### src/rtl/keypad_scan_controller_if.sv
// Key FIFO consumer handshake between the keypad scan controller and the display/consumer logic.
interface keypad_scan_controller_if;
  logic [3:0] key_code;
  logic       key_avail;
  logic       key_pop;
  logic       ovf_clr;
  logic       overflow;

  modport master (output key_code, output key_avail, output overflow,
                  input  key_pop,  input  ovf_clr);
  modport slave  (input  key_code, input  key_avail, input  overflow,
                  output key_pop,  output ovf_clr);
endinterface

### src/rtl/keypad_scan_controller.sv
// 4x4 keypad scan sequencer with a small key-code FIFO.
// Optional auto-repeat while a key is held: define KEYPAD_TYPEMATIC_EN.
module keypad_scan_controller #(
`ifdef KEYPAD_TYPEMATIC_EN
  parameter int REPEAT_DLY  = 5000000,
  parameter int REPEAT_PER  = 1000000,
`endif
  parameter int SCAN_DIV    = 10000,
  parameter int SETTLE_CYC  = 16,
  parameter int RELEASE_CYC = 100000,
  parameter int DEPTH       = 4
) (
  input  logic                            clk,
  input  logic                            reset,
  input  logic                            row_hit,
  input  logic                            enc_a,
  input  logic                            enc_b,
  output logic [1:0]                      col_sel,
  output logic                            key_held,
  keypad_scan_controller_if.master        kbus
);

  localparam int CNT_MAX = (SCAN_DIV > RELEASE_CYC) ? SCAN_DIV : RELEASE_CYC;
  localparam int CNT_W   = $clog2(CNT_MAX + 1);
  localparam int PTR_W   = $clog2(DEPTH);
  localparam int FCNT_W  = $clog2(DEPTH + 1);

  typedef enum logic [1:0] {
    ST_SCAN    = 2'd0,
    ST_CONFIRM = 2'd1,
    ST_CAPTURE = 2'd2,
    ST_HOLD    = 2'd3
  } state_t;

  state_t             state_q, state_d;
  logic [CNT_W-1:0]   cnt_q, cnt_d;
  logic [1:0]         col_q, col_d;
  logic               key_held_q, key_held_d;
  logic [3:0]         mem_q [DEPTH];
  logic [3:0]         mem_d [DEPTH];
  logic [PTR_W-1:0]   rd_ptr_q, rd_ptr_d, wr_ptr_q, wr_ptr_d;
  logic [FCNT_W-1:0]  fcnt_q, fcnt_d;
  logic [3:0]         head_q, head_d;
  logic               avail_q, avail_d;
  logic               ovf_q, ovf_d;

  logic               cap_push_s, push_s, pop_s, wr_s, full_s;
  logic [3:0]         cap_code_s, push_data_s;

  assign cap_code_s = {col_q, enc_a, enc_b};

  // Scan/confirm/capture/hold sequencing
  always_comb begin
    state_d    = state_q;
    cnt_d      = cnt_q;
    col_d      = col_q;
    cap_push_s = 1'b0;
    case (state_q)
      ST_SCAN: begin
        if (row_hit && (cnt_q >= CNT_W'(SETTLE_CYC - 1))) begin
          state_d = ST_CONFIRM;
          cnt_d   = '0;
        end else if (cnt_q == CNT_W'(SCAN_DIV - 1)) begin
          col_d = col_q + 2'd1;
          cnt_d = '0;
        end else begin
          cnt_d = cnt_q + CNT_W'(1);
        end
      end
      ST_CONFIRM: begin
        if (!row_hit) begin
          state_d = ST_SCAN;
          col_d   = col_q + 2'd1;
          cnt_d   = '0;
        end else if (cnt_q == CNT_W'(SETTLE_CYC - 1)) begin
          state_d = ST_CAPTURE;
          cnt_d   = '0;
        end else begin
          cnt_d = cnt_q + CNT_W'(1);
        end
      end
      ST_CAPTURE: begin
        cap_push_s = 1'b1;
        state_d    = ST_HOLD;
        cnt_d      = '0;
      end
      ST_HOLD: begin
        if (row_hit) begin
          cnt_d = '0;
        end else if (cnt_q == CNT_W'(RELEASE_CYC - 1)) begin
          state_d = ST_SCAN;
          col_d   = col_q + 2'd1;
          cnt_d   = '0;
        end else begin
          cnt_d = cnt_q + CNT_W'(1);
        end
      end
      default: begin
        state_d = ST_SCAN;
        cnt_d   = '0;
        col_d   = 2'd0;
      end
    endcase
    key_held_d = (state_d == ST_HOLD);
  end

`ifdef KEYPAD_TYPEMATIC_EN
  localparam int RPT_MAX = (REPEAT_DLY > REPEAT_PER) ? REPEAT_DLY : REPEAT_PER;
  localparam int RPT_W   = $clog2(RPT_MAX + 1);

  logic [RPT_W-1:0] rpt_cnt_q, rpt_cnt_d;
  logic             rpt_arm_q, rpt_arm_d;
  logic [3:0]       last_code_q, last_code_d;
  logic             rpt_push_s;
  logic [RPT_W-1:0] rpt_lim_s;

  // Auto-repeat timer: first push after REPEAT_DLY, then every REPEAT_PER
  always_comb begin
    rpt_cnt_d   = '0;
    rpt_arm_d   = 1'b0;
    rpt_push_s  = 1'b0;
    rpt_lim_s   = rpt_arm_q ? RPT_W'(REPEAT_PER - 1) : RPT_W'(REPEAT_DLY - 1);
    last_code_d = cap_push_s ? cap_code_s : last_code_q;
    if ((state_q == ST_HOLD) && row_hit) begin
      if (rpt_cnt_q == rpt_lim_s) begin
        rpt_push_s = 1'b1;
        rpt_arm_d  = 1'b1;
      end else begin
        rpt_cnt_d = rpt_cnt_q + RPT_W'(1);
        rpt_arm_d = rpt_arm_q;
      end
    end else begin
      rpt_cnt_d = '0;
    end
  end

  // Repeat timer state
  always_ff @(posedge clk or negedge reset) begin
    if (!reset) begin
      rpt_cnt_q   <= '0;
      rpt_arm_q   <= 1'b0;
      last_code_q <= 4'd0;
    end else begin
      rpt_cnt_q   <= rpt_cnt_d;
      rpt_arm_q   <= rpt_arm_d;
      last_code_q <= last_code_d;
    end
  end

  assign push_s      = cap_push_s | rpt_push_s;
  assign push_data_s = cap_push_s ? cap_code_s : last_code_q;
`else
  assign push_s      = cap_push_s;
  assign push_data_s = cap_code_s;
`endif

  // FIFO bookkeeping with a registered head so key_code never depends on a read mux
  always_comb begin
    full_s   = (fcnt_q == FCNT_W'(DEPTH));
    pop_s    = kbus.key_pop && (fcnt_q != '0);
    wr_s     = push_s && (!full_s || pop_s);
    mem_d    = mem_q;
    if (wr_s) begin
      mem_d[wr_ptr_q] = push_data_s;
    end else begin
      mem_d[wr_ptr_q] = mem_q[wr_ptr_q];
    end
    wr_ptr_d = wr_ptr_q + PTR_W'(wr_s);
    rd_ptr_d = rd_ptr_q + PTR_W'(pop_s);
    fcnt_d   = fcnt_q + FCNT_W'(wr_s) - FCNT_W'(pop_s);
    if (pop_s && (fcnt_q == FCNT_W'(1))) begin
      head_d = wr_s ? push_data_s : head_q;
    end else if (pop_s) begin
      head_d = mem_q[rd_ptr_d];
    end else if (wr_s && (fcnt_q == '0)) begin
      head_d = push_data_s;
    end else begin
      head_d = head_q;
    end
    avail_d = (fcnt_d != '0);
    if (push_s && full_s && !pop_s) begin
      ovf_d = 1'b1;
    end else if (kbus.ovf_clr) begin
      ovf_d = 1'b0;
    end else begin
      ovf_d = ovf_q;
    end
  end

  // All sequencer and FIFO state
  always_ff @(posedge clk or negedge reset) begin
    if (!reset) begin
      state_q    <= ST_SCAN;
      cnt_q      <= '0;
      col_q      <= 2'd0;
      key_held_q <= 1'b0;
      for (int i = 0; i < DEPTH; i++) mem_q[i] <= 4'd0;
      rd_ptr_q   <= '0;
      wr_ptr_q   <= '0;
      fcnt_q     <= '0;
      head_q     <= 4'd0;
      avail_q    <= 1'b0;
      ovf_q      <= 1'b0;
    end else begin
      state_q    <= state_d;
      cnt_q      <= cnt_d;
      col_q      <= col_d;
      key_held_q <= key_held_d;
      mem_q      <= mem_d;
      rd_ptr_q   <= rd_ptr_d;
      wr_ptr_q   <= wr_ptr_d;
      fcnt_q     <= fcnt_d;
      head_q     <= head_d;
      avail_q    <= avail_d;
      ovf_q      <= ovf_d;
    end
  end

  assign col_sel        = col_q;
  assign key_held       = key_held_q;
  assign kbus.key_code  = head_q;
  assign kbus.key_avail = avail_q;
  assign kbus.overflow  = ovf_q;

endmodule
### src/flat_wrapper.sv
// flat-port wrapper written by rule: the top's interface ports become plain ports
module keypad_scan_controller_flat 
#(

  parameter int SCAN_DIV    = 10000,
  parameter int SETTLE_CYC  = 16,
  parameter int RELEASE_CYC = 100000,
  parameter int DEPTH       = 4
)
  (clk, reset, row_hit, enc_a, enc_b, col_sel, key_held, kbus_key_code, kbus_key_avail, kbus_overflow, kbus_key_pop, kbus_ovf_clr);
  keypad_scan_controller_if kbus_i ();
  input  logic clk;
  input  logic reset;
  input  logic row_hit;
  input  logic enc_a;
  input  logic enc_b;
  output logic [1:0] col_sel;
  output logic key_held;
  output wire logic [$bits(kbus_i.key_code)-1:0] kbus_key_code;
  output wire logic [$bits(kbus_i.key_avail)-1:0] kbus_key_avail;
  output wire logic [$bits(kbus_i.overflow)-1:0] kbus_overflow;
  input wire logic [$bits(kbus_i.key_pop)-1:0] kbus_key_pop;
  input wire logic [$bits(kbus_i.ovf_clr)-1:0] kbus_ovf_clr;
  assign kbus_key_code = kbus_i.key_code;
  assign kbus_key_avail = kbus_i.key_avail;
  assign kbus_overflow = kbus_i.overflow;
  assign kbus_i.key_pop = kbus_key_pop;
  assign kbus_i.ovf_clr = kbus_ovf_clr;
  keypad_scan_controller #(.SCAN_DIV(SCAN_DIV), .SETTLE_CYC(SETTLE_CYC), .RELEASE_CYC(RELEASE_CYC), .DEPTH(DEPTH)) u_core (.clk(clk), .reset(reset), .row_hit(row_hit), .enc_a(enc_a), .enc_b(enc_b), .col_sel(col_sel), .key_held(key_held), .kbus(kbus_i));
endmodule
### config.mk
export PLATFORM = asap7
export DESIGN_NAME = keypad_scan_controller_flat
export DESIGN_NICKNAME = d
export VERILOG_FILES = /design/src/rtl/keypad_scan_controller_if.sv /design/src/rtl/keypad_scan_controller.sv /design/src/flat_wrapper.sv
export SDC_FILE = /design/constraint.sdc
export NUM_CORES = 1
export LEC_CHECK = 0
export ABC_AREA = 1
export BUFFER_PORTS_ARGS = -buffer_cell BUFx2_ASAP7_75t_R
export CORE_ASPECT_RATIO = 2
export CORE_UTILIZATION = 25
export CORNER = TC
export DETAILED_ROUTE_END_ITERATION = 10
export GPL_TIMING_DRIVEN = 1
export SLEW_MARGIN = 20
export SYNTH_ARGS = -nofsm -noshare
export SYNTH_HDL_FRONTEND = slang
export SYNTH_SLANG_ARGS = --single-unit
export TNS_END_PERCENT = 20
### constraint.sdc
# times in ps, capacitances in fF
create_clock -name clk -period 290 [get_ports clk]
set_input_delay 14.5 -clock clk [delete_from_list [all_inputs] [get_ports clk]]
set_output_delay 14.5 -clock clk [all_outputs]
set_load 0.5 [all_outputs]
[Yosys cells after proc, flatten, opt, wreduce, memory -nomap -nowiden]
Index checks and enable logic that the tools add are counted.
Word-level totals
  bits in registers: 51
  output and inout port bits: 9
  logic and storage cells: 98
Operators by class
  add/subtract/negate cells: 6
  magnitude comparators: 4
  equal/unequal tests: 15
  multiplexer cells: 37
  bitwise logic cells: 2
  reduce and logical (&&, ||, !) cells: 20
Operators by type and width (count)
  $mux 17: 6
  $pmux 17 s4: 1
  $mux 4: 9
  $bwmux 16: 2
  $mux 2: 10
  $add 17x1->17 const B: 1
  $eq 17x14->1 const B: 1
  $eq 17x17->1 const B: 1
  $eq 17x4->1 const B: 1
  $ge 17x4->1 const B: 1
  $bmux 4 s2: 2
  $mux 16: 1
  $reduce_bool 3->1: 4
  $demux 4 s2: 1
  $logic_and 1x1->1: 8
  $pmux 2 s4: 1
  $eq 2x2->1 const B: 3
  $ge 3x3->1 const B: 2
  $ne 2x1->1 const B: 3
  $ne 2x2->1 const B: 3
  $not 2->3: 2
  $pmux 2 s3: 1
  $reduce_and 6->1: 1
  $add 2x1->2: 2
  14 further kinds: 17

[Longest topological paths before layout]
Gate-level depths: netlist of run 1.
  depth after elaboration: 9
  gate-level depth with buffers: 10
  depth with buffers taken out: 9

[Least setup slack after synthesis of run 1]
OpenSTA, ideal clock, no wires.
  path type: reg-to-reg
  start point: register u_core.fcnt_q[0]
  end point: register u_core.avail_q (netlist: u_core.kbus.key_avail)
  library setup time: 18.8 ps
  arrival: 295.2 ps
  path slack: -24.0 ps
  cell stages (with the launch flop): 9
  buffers on the path: 1
  clock period less this slack: 314.0 ps
  path through: DFFASRHQNx1 INVx1 OR4x1 NAND2x1 BUFx3 NOR2x1 FAx1 INVx1 OR3x1
Between the ends
  word-level cells in the longest chain between the ends: 7
  elaborated cells between the ends (all ways): 9
  those cells by class: add/sub: 2; eq/ne: 1; reduce/logical: 6
Ends and longest elaborated chain
  start: declaration: RTL line keypad_scan_controller.sv:42  | logic [FCNT_W-1:0] fcnt_q, fcnt_d;
  start signal: assignment: RTL line keypad_scan_controller.sv:212  | fcnt_q <= fcnt_d;
  $eq 3x3->1 or $reduce_bool 3->1 (tied branches): RTL line keypad_scan_controller.sv:159, keypad_scan_controller.sv:160
  $logic_not 1->1 or $logic_and 1x1->1 (tied branches): RTL line keypad_scan_controller.sv:161, keypad_scan_controller.sv:160
  $logic_or 1x1->1: RTL line keypad_scan_controller.sv:161  | wr_s = push_s && (!full_s || pop_s);
  $logic_and 1x1->1: RTL line keypad_scan_controller.sv:161
  $add 3x1->3: RTL line keypad_scan_controller.sv:170  | fcnt_d = fcnt_q + FCNT_W'(wr_s) - FCNT_W'(pop_s);
  $sub 3x1->3 *: RTL line keypad_scan_controller.sv:170
  net u_core.fcnt_d[1]: RTL line keypad_scan_controller.sv:42
  $reduce_bool 3->1 *: RTL line keypad_scan_controller.sv:180  | avail_d = (fcnt_d != '0);
  net u_core.avail_d: RTL line keypad_scan_controller.sv:44  | logic avail_q, avail_d;
  end signal: assignment: RTL line keypad_scan_controller.sv:214  | avail_q <= avail_d;
  end: declaration: RTL line keypad_scan_controller.sv:44
Mark *: on every way through the listed nets, which the timed path passes. The rest lies on a longest branch.
A chain may end at the register's enable or synchronous reset.

[Final worst setup path of run 1]
  start point: register u_core.cnt_q[9]
  end point: register u_core.cnt_q[2]
Between the ends
  word-level cells in the longest chain between the ends: 4
  elaborated cells between the ends (all ways): 12
  those cells by class: order compare: 1; eq/ne: 3; mux: 7; reduce/logical: 1
Ends and longest elaborated chain
  start: declaration: RTL line keypad_scan_controller.sv:36  | logic [CNT_W-1:0] cnt_q, cnt_d;
  start signal: assignment: RTL line keypad_scan_controller.sv:206  | cnt_q <= cnt_d;
  $ge 17x4->1 (tied with other cells): RTL line keypad_scan_controller.sv:60  | if (row_hit && (cnt_q >= CNT_W'(SETTLE_CYC - 1))) begin
  $logic_and 1x1->1 (tied with other cells): RTL line keypad_scan_controller.sv:60
  $mux 17 (on tied branches): RTL line keypad_scan_controller.sv:60, keypad_scan_controller.sv:88, keypad_scan_controller.sv:71
  $pmux 17 s4 *: RTL line keypad_scan_controller.sv:58  | case (state_q)
  net u_core.cnt_d[2]: RTL line keypad_scan_controller.sv:36
Marked as above.

==> out/qor.csv, run 1 <==
stage;metric;value;unit
die;die_h;21.8;µm
drt;drtIter0Drc;33;
clock_network;ctsHtreeMaxLevel;2;
synthesis;synth_ff_type;DFFASRHQNx1;
synthesis;synthesis.area;49.2;µm²
drt;vias;3115;
die;die_w;11.9;µm
die;die_area;260;µm²
layout;antenna_cells;0;
layout;fin_nets;470;
clock_network;clk_latency;62;ps
sta;period_share;97.8;%
die;io-pin-count;16;
grt;grt_pass1_vias;3245;
grt;m2_usage;7.35;%
setup_path;path_class;reg -> reg;
sta;period_minus_slack;284;ps
layout;final_cell_mix;52 x NOR2x1, 51 x DFFASRHQNx1, 51 x TIEHIx1, 47 x INVx1, 34 x BUFx3;
drt;final_antenna_net_count;0;
sta;final_hold_viol_count;0;
grt;grt_max_degree;52;
run;cap_violations;0;
grt;gr-usage-m4;0.930;%
setup_path;cp_data_required_time;333;ps
sta;rsz0062_at_grt;true;
die;core;195;µm²
layout;final_common_cell;NOR2x1;
setup_path;path_cells;NOR2x1 -> AND2x2 -> NAND2x1 -> NOR2x1 -> NAND2x2 -> NAND2x2 -> OAI21x1 -> NOR2x2 -> BUFx6f -> NOR2x1;
pwr;power_density;9930;nW/µm²
setup_path;path_common_cell;NOR2x1;
setup_path;crit_fanout;7;
synthesis;yosysWarnings;1;
pwr;power_leakage;47.7;nW
setup_path;critPathSlowestCell;DFFASRHQNx1;
outcome;status;complete, no violations;
clock_network;cts_tree;built;
drt;wl_m4;26;µm
placed_design;place_area;59.3;µm²
grt;grt_pass1_wl;1500;µm
synthesis;synthArstFlopShare;100;%
synthesis;ys_ff_latch;51;
layout;final_cell_area;61.2;µm²
sta;tns;0;ps
drt;drt-m2-wl;268;µm
layout;utilization;31.4;%
placed_design;dp_hpwl;733;µm
drt;dr.pass1.iters;4;
clock_network;cts_inserted_buffers;5;
placed_design;port_buffers;15;
drt;viasPerCell;5.12;
grt;top_usage_layer;M3;
layout;area_growth;24.3;%
sta;relSlewSlack;58.2;%
grt;m3_usage;11.6;%
pwr;ir_drop;3.93;mV
grt;grt_usage;4.56;%
sta;finalClockSkew;6.09;ps
synthesis;synth_cell_type_count;31;
setup_path;cpPeakStageDelay;78;ps
synthesis;netlist_instances;351;
placed_design;place_ws;1.66;ps
layout;final_cells;608;
setup_path;startpoint_type;flip-flop;
drt;drc;0;
die;rows;73;
drt;wl_per_cell;1.49;µm
sta;worstMarginPinSlew;134;ps
clock_network;cts_root_buf;BUFx4;
hold_path;hp-class;in -> reg;
placed_design;gp_congestion;0.536;
sta;layout_setup_ws;6.45;ps
sta;clock.fmax;3.53;GHz
grt;grt-ovfl-total;0;
placed_design;place_inst;590;
setup_path;arrival;326;ps
die;start_util;25.3;%
synthesis;yosysSeqAreaShare;39.3;%
drt;wl_m3;580;µm
clock_network;clock-sinks;51;
clock_network;clk_pin_slew;32;ps
layout;drive_above_1_share;30.3;%
sta;setup_viol;0;
clock_network;max-clock-path-buffers;2;
drt;wl;905;µm
sta;slew_violations;0;
setup_path;endpoint_kind;flip-flop;
synthesis;syn_avg_cell_area;0.140;µm²
-- routing by layer --
layer  up-vias  part of all wire [%]
M2        1754                    30
M1        1269                     -
M5           0                   3.2
M6           0                     0
M7           -                     0
M4          21                   2.9
M3          71                    64
-- path summary, 6_finish.rpt --
check,slack [ps],end,cells after the start,from
min in group asynchronous,12,u_core.mem_q[1]$_DFFE_PN0P_,5,reset
max,6,u_core.cnt_q[2]$_DFF_PN0_,10,u_core.cnt_q[9]$_DFF_PN0_
min reg2reg,69,u_core.kbus.key_code[2]$_DFFE_PN0P_,2,u_core.kbus.key_code[2]$_DFFE_PN0P_
max in group asynchronous,233,u_core.state_q[1]$_DFF_PN0_,5,reset
min,2,u_core.kbus.key_code[0]$_DFFE_PN0P_,5,enc_b
max reg2reg,6,u_core.cnt_q[2]$_DFF_PN0_,10,u_core.cnt_q[9]$_DFF_PN0_
-- registers in the layout (all words and copies together) (netlist names) --
signal / count
u_core.cnt_q: 17
u_core.col_sel: 2
u_core.fcnt_q: 3
u_core.kbus.key_avail: 1
u_core.kbus.key_code: 4
u_core.kbus.overflow: 1
u_core.key_held: 1
u_core.mem_q: 16
u_core.rd_ptr_q: 2
u_core.state_q: 2
u_core.wr_ptr_q: 2
-- synthesized netlist by cell type, types with 6 or more instances --
cell | count | area [µm²]
AND2x2 | 19 | 1.66
AND3x1 | 10 | 0.875
AOI21x1 | 31 | 3.62
DFFASRHQNx1 | 51 | 19.3
INVx1 | 48 | 2.10
NAND2x1 | 26 | 2.27
NAND3x1 | 12 | 1.92
NOR2x1 | 53 | 4.64
NOR2x2 | 13 | 1.90
OA21x2 | 6 | 0.612
OAI21x1 | 24 | 2.80
OR3x1 | 6 | 0.525
XOR2x2 | 16 | 2.57
-- where the power goes --
part	internal, mW	switching, mW
clock	0.0456	0.0691
combinational	0.127	0.160
sequential	0.190	0.0162
-- worst max-delay path: cells and delay by family, from the launching register on --
kind / cells / cell delay, ps
flip-flops: 1 / 78
AND/OR/NAND/NOR: 8 / 136
AO/OA/AOI/OAI: 1 / 20
buffers and inverters: 1 / 27
-- stage by stage --
stage                     hold slack, ps  power (mW)
final                               1.88       0.608
after CTS                           1.36       0.609
after global placement              27.6       0.490
after floorplan                    -6.66       0.439
after detailed placement            28.5       0.494
after global routing                3.53       0.635
-- timing repair --
action | in CTS | in global routing
setup buffers | 0 | 4
endpoints found under the hold margin | 53 | 1
setup endpoints to repair | 0 | 21
resized for setup | 0 | 5
hold buffers | 6 | 1
-- cell type report --
class                           count  area [µm²]
Fill cell                         937         134
Multi-Input combinational cell    241        27.0
Sequential cell                    51        19.3
Timing Repair Buffer               61        5.28
Tap cell                          146        4.26
Inverter                           51        2.35
Tie cell                           51        2.23
Clock buffer                        6       0.685
Clock inverter                      1       0.117
-- cells by family after synthesis --
kind of cell	Yosys count	synth area share, %
simple gates	150	31.2
fa+ha+maj	1	0.415
other cells	1	0.0889
compound gates	70	16.2
buf+inv	58	6.34
flops	51	39.3
xor+xnor	20	6.52
Power figures use the tool's default switching activity.
==> inputs of run 2 (changes only) <==
--- a/config.mk
+++ b/config.mk
@@ -8,7 +8,7 @@
 export ABC_AREA = 1
 export BUFFER_PORTS_ARGS = -buffer_cell BUFx2_ASAP7_75t_R
 export CORE_ASPECT_RATIO = 2
-export CORE_UTILIZATION = 25
+export CORE_UTILIZATION = 28
 export CORNER = TC
 export DETAILED_ROUTE_END_ITERATION = 10
 export GPL_TIMING_DRIVEN = 1
==> out/qor.csv, run 2 (synthesis gave the netlist of run 1 again) <==
stage;metric;value;unit
drt;wl_m4;26;µm
sta;layout_setup_ws;4.51;ps
die;io-pin-count;16;
setup_path;arrival;330;ps
clock_network;clock-sinks;51;
layout;fin_nets;479;
die;start_util;28.3;%
setup_path;crit_fanout;7;
placed_design;dp_hpwl;719;µm
clock_network;cts_inserted_buffers;5;
drt;dr.pass1.iters;3;
drt;drt-m2-wl;258;µm
outcome;status;complete, no violations;
pwr;totalPowerFinal;610;µW
drt;drc;0;
clock_network;ctsHtreeMaxLevel;2;
setup_path;startpoint_type;flip-flop;
grt;grt_usage;5.00;%
placed_design;place_ws;-8.44;ps
pwr;power_density;9820;nW/µm²
setup_path;cp_data_required_time;335;ps
drt;viasPerCell;5.11;
drt;wl_per_cell;1.47;µm
pwr;ir_drop;3.62;mV
grt;grt_max_degree;32;
pwr;power_leakage;49.5;nW
sta;rsz0062_at_grt;true;
die;die_area;236;µm²
sta;final_hold_viol_count;0;
drt;wl_m3;587;µm
drt;wl;895;µm
sta;slew_violations;0;
clock_network;cts_tree;built;
die;core;174;µm²
layout;antenna_cells;0;
setup_path;path_cells;NOR2x1 -> AND2x2 -> NAND2x1 -> NOR2x1 -> NAND2x2 -> NAND2x2 -> OAI21x1 -> NOR2x2 -> BUFx6f -> NOR2x2;
die;rows;69;
setup_path;critPathBufInv;1;
sta;relSlewSlack;56.8;%
layout;final_cell_mix;51 x DFFASRHQNx1, 51 x TIEHIx1, 49 x NOR2x1, 47 x INVx1, 40 x BUFx3;
drt;final_antenna_net_count;0;
grt;grt_pass1_wl;1480;µm
sta;tns;0;ps
sta;finalClockSkew;5.14;ps
die;die_h;20.8;µm
grt;grt-ovfl-total;0;
sta;setup_viol;0;
setup_path;critPathSlowestCell;DFFASRHQNx1;
drt;vias;3119;
run;cap_violations;0;
setup_path;cpPeakStageDelay;76;ps
sta;clock.fmax;3.50;GHz
sta;whs;3.97;ps
placed_design;place_inst;575;
setup_path;r2r_slack;5;ps
sta;period_minus_slack;285;ps
layout;final_cells;610;
clock_network;cts_root_buf;BUFx4;
clock_network;clk_pin_slew;32;ps
layout;area_growth;26.2;%
hold_path;hp-class;in -> reg;
grt;grt_pass1_vias;3158;
layout;largest_register;u_core.cnt_q;
sta;worstMarginPinSlew;138;ps
sta;period_share;98.4;%
clock_network;max-clock-path-buffers;2;
setup_path;path_class;reg -> reg;
layout;drive_above_1_share;32.4;%
layout;largest_reg_flops;17;
placed_design;gp_congestion;0.545;
clock_network;clk_latency;62;ps
placed_design;place_area;58.4;µm²
layout;utilization;35.7;%
placed_design;port_buffers;15;
drt;drtIter0Drc;44;
die;die_w;11.4;µm
setup_path;path_delay_family;simple AND/OR/NAND/NOR gates;
setup_path;endpoint_kind;flip-flop;
layout;final_cell_area;62.1;µm²
-- run 2: what timing repair did --
item                                   CTS  global route
gates resized for setup                  3             8
setup endpoints to repair                9            20
cloned                                   0             0
setup buffers                            1            16
pin swaps                                2            11
hold buffers                            10             0
endpoints found under the hold margin   35             0
-- run 2: layer usage --
| metal | vias to the layer above | track usage, % | part of all wire, % |
|---|---|---|---|
| M7 | - | 0 | 0 |
| M6 | 0 | 0 | 0 |
| M5 | 0 | 1.76 | 2.5 |
| M4 | 17 | 0.876 | 2.9 |
| M3 | 61 | 12.7 | 66 |
| M2 | 1753 | 8.26 | 29 |
| M1 | 1288 | - | - |
-- run 2: final timing paths --
| kind | startpoint | endpoint | depth (start not counted) |
|---|---|---|---|
| max reg2reg | u_core.cnt_q[10]$_DFF_PN0_ | u_core.cnt_q[2]$_DFF_PN0_ | 10 |
| min reg2reg | u_core.mem_q[15]$_DFFE_PN0P_ | u_core.mem_q[15]$_DFFE_PN0P_ | 2 |
| min in group asynchronous | reset | u_core.mem_q[10]$_DFFE_PN0P_ | 5 |
| max in group asynchronous | reset | u_core.mem_q[11]$_DFFE_PN0P_ | 5 |
| max | u_core.cnt_q[10]$_DFF_PN0_ | u_core.cnt_q[2]$_DFF_PN0_ | 10 |
| min | row_hit | u_core.state_q[1]$_DFF_PN0_ | 5 |
-- run 2: cell type report --
| type | instances | area, µm² |
|---|---|---|
| clock buffers | 5 | 0.510 |
| clock inverters | 3 | 0.496 |
| fillers | 865 | 112 |
| inverters | 51 | 2.35 |
| multi-input cells | 241 | 27.0 |
| flip-flops and latches | 51 | 19.3 |
| well taps | 138 | 4.02 |
| tie cells | 51 | 2.23 |
| repair buffers | 70 | 6.17 |
-- run 2: worst reg2reg max path, delay by kind of cell (launching register included) --
family	cells	stage delay [ps]
compound gates	1	23
buf+inv	1	29
flops	1	76
simple gates	8	141
-- run 2: power breakdown --
part           internal, mW  switching [mW]
Sequential            0.190          0.0162
Combinational         0.129           0.163
Clock                0.0377          0.0751
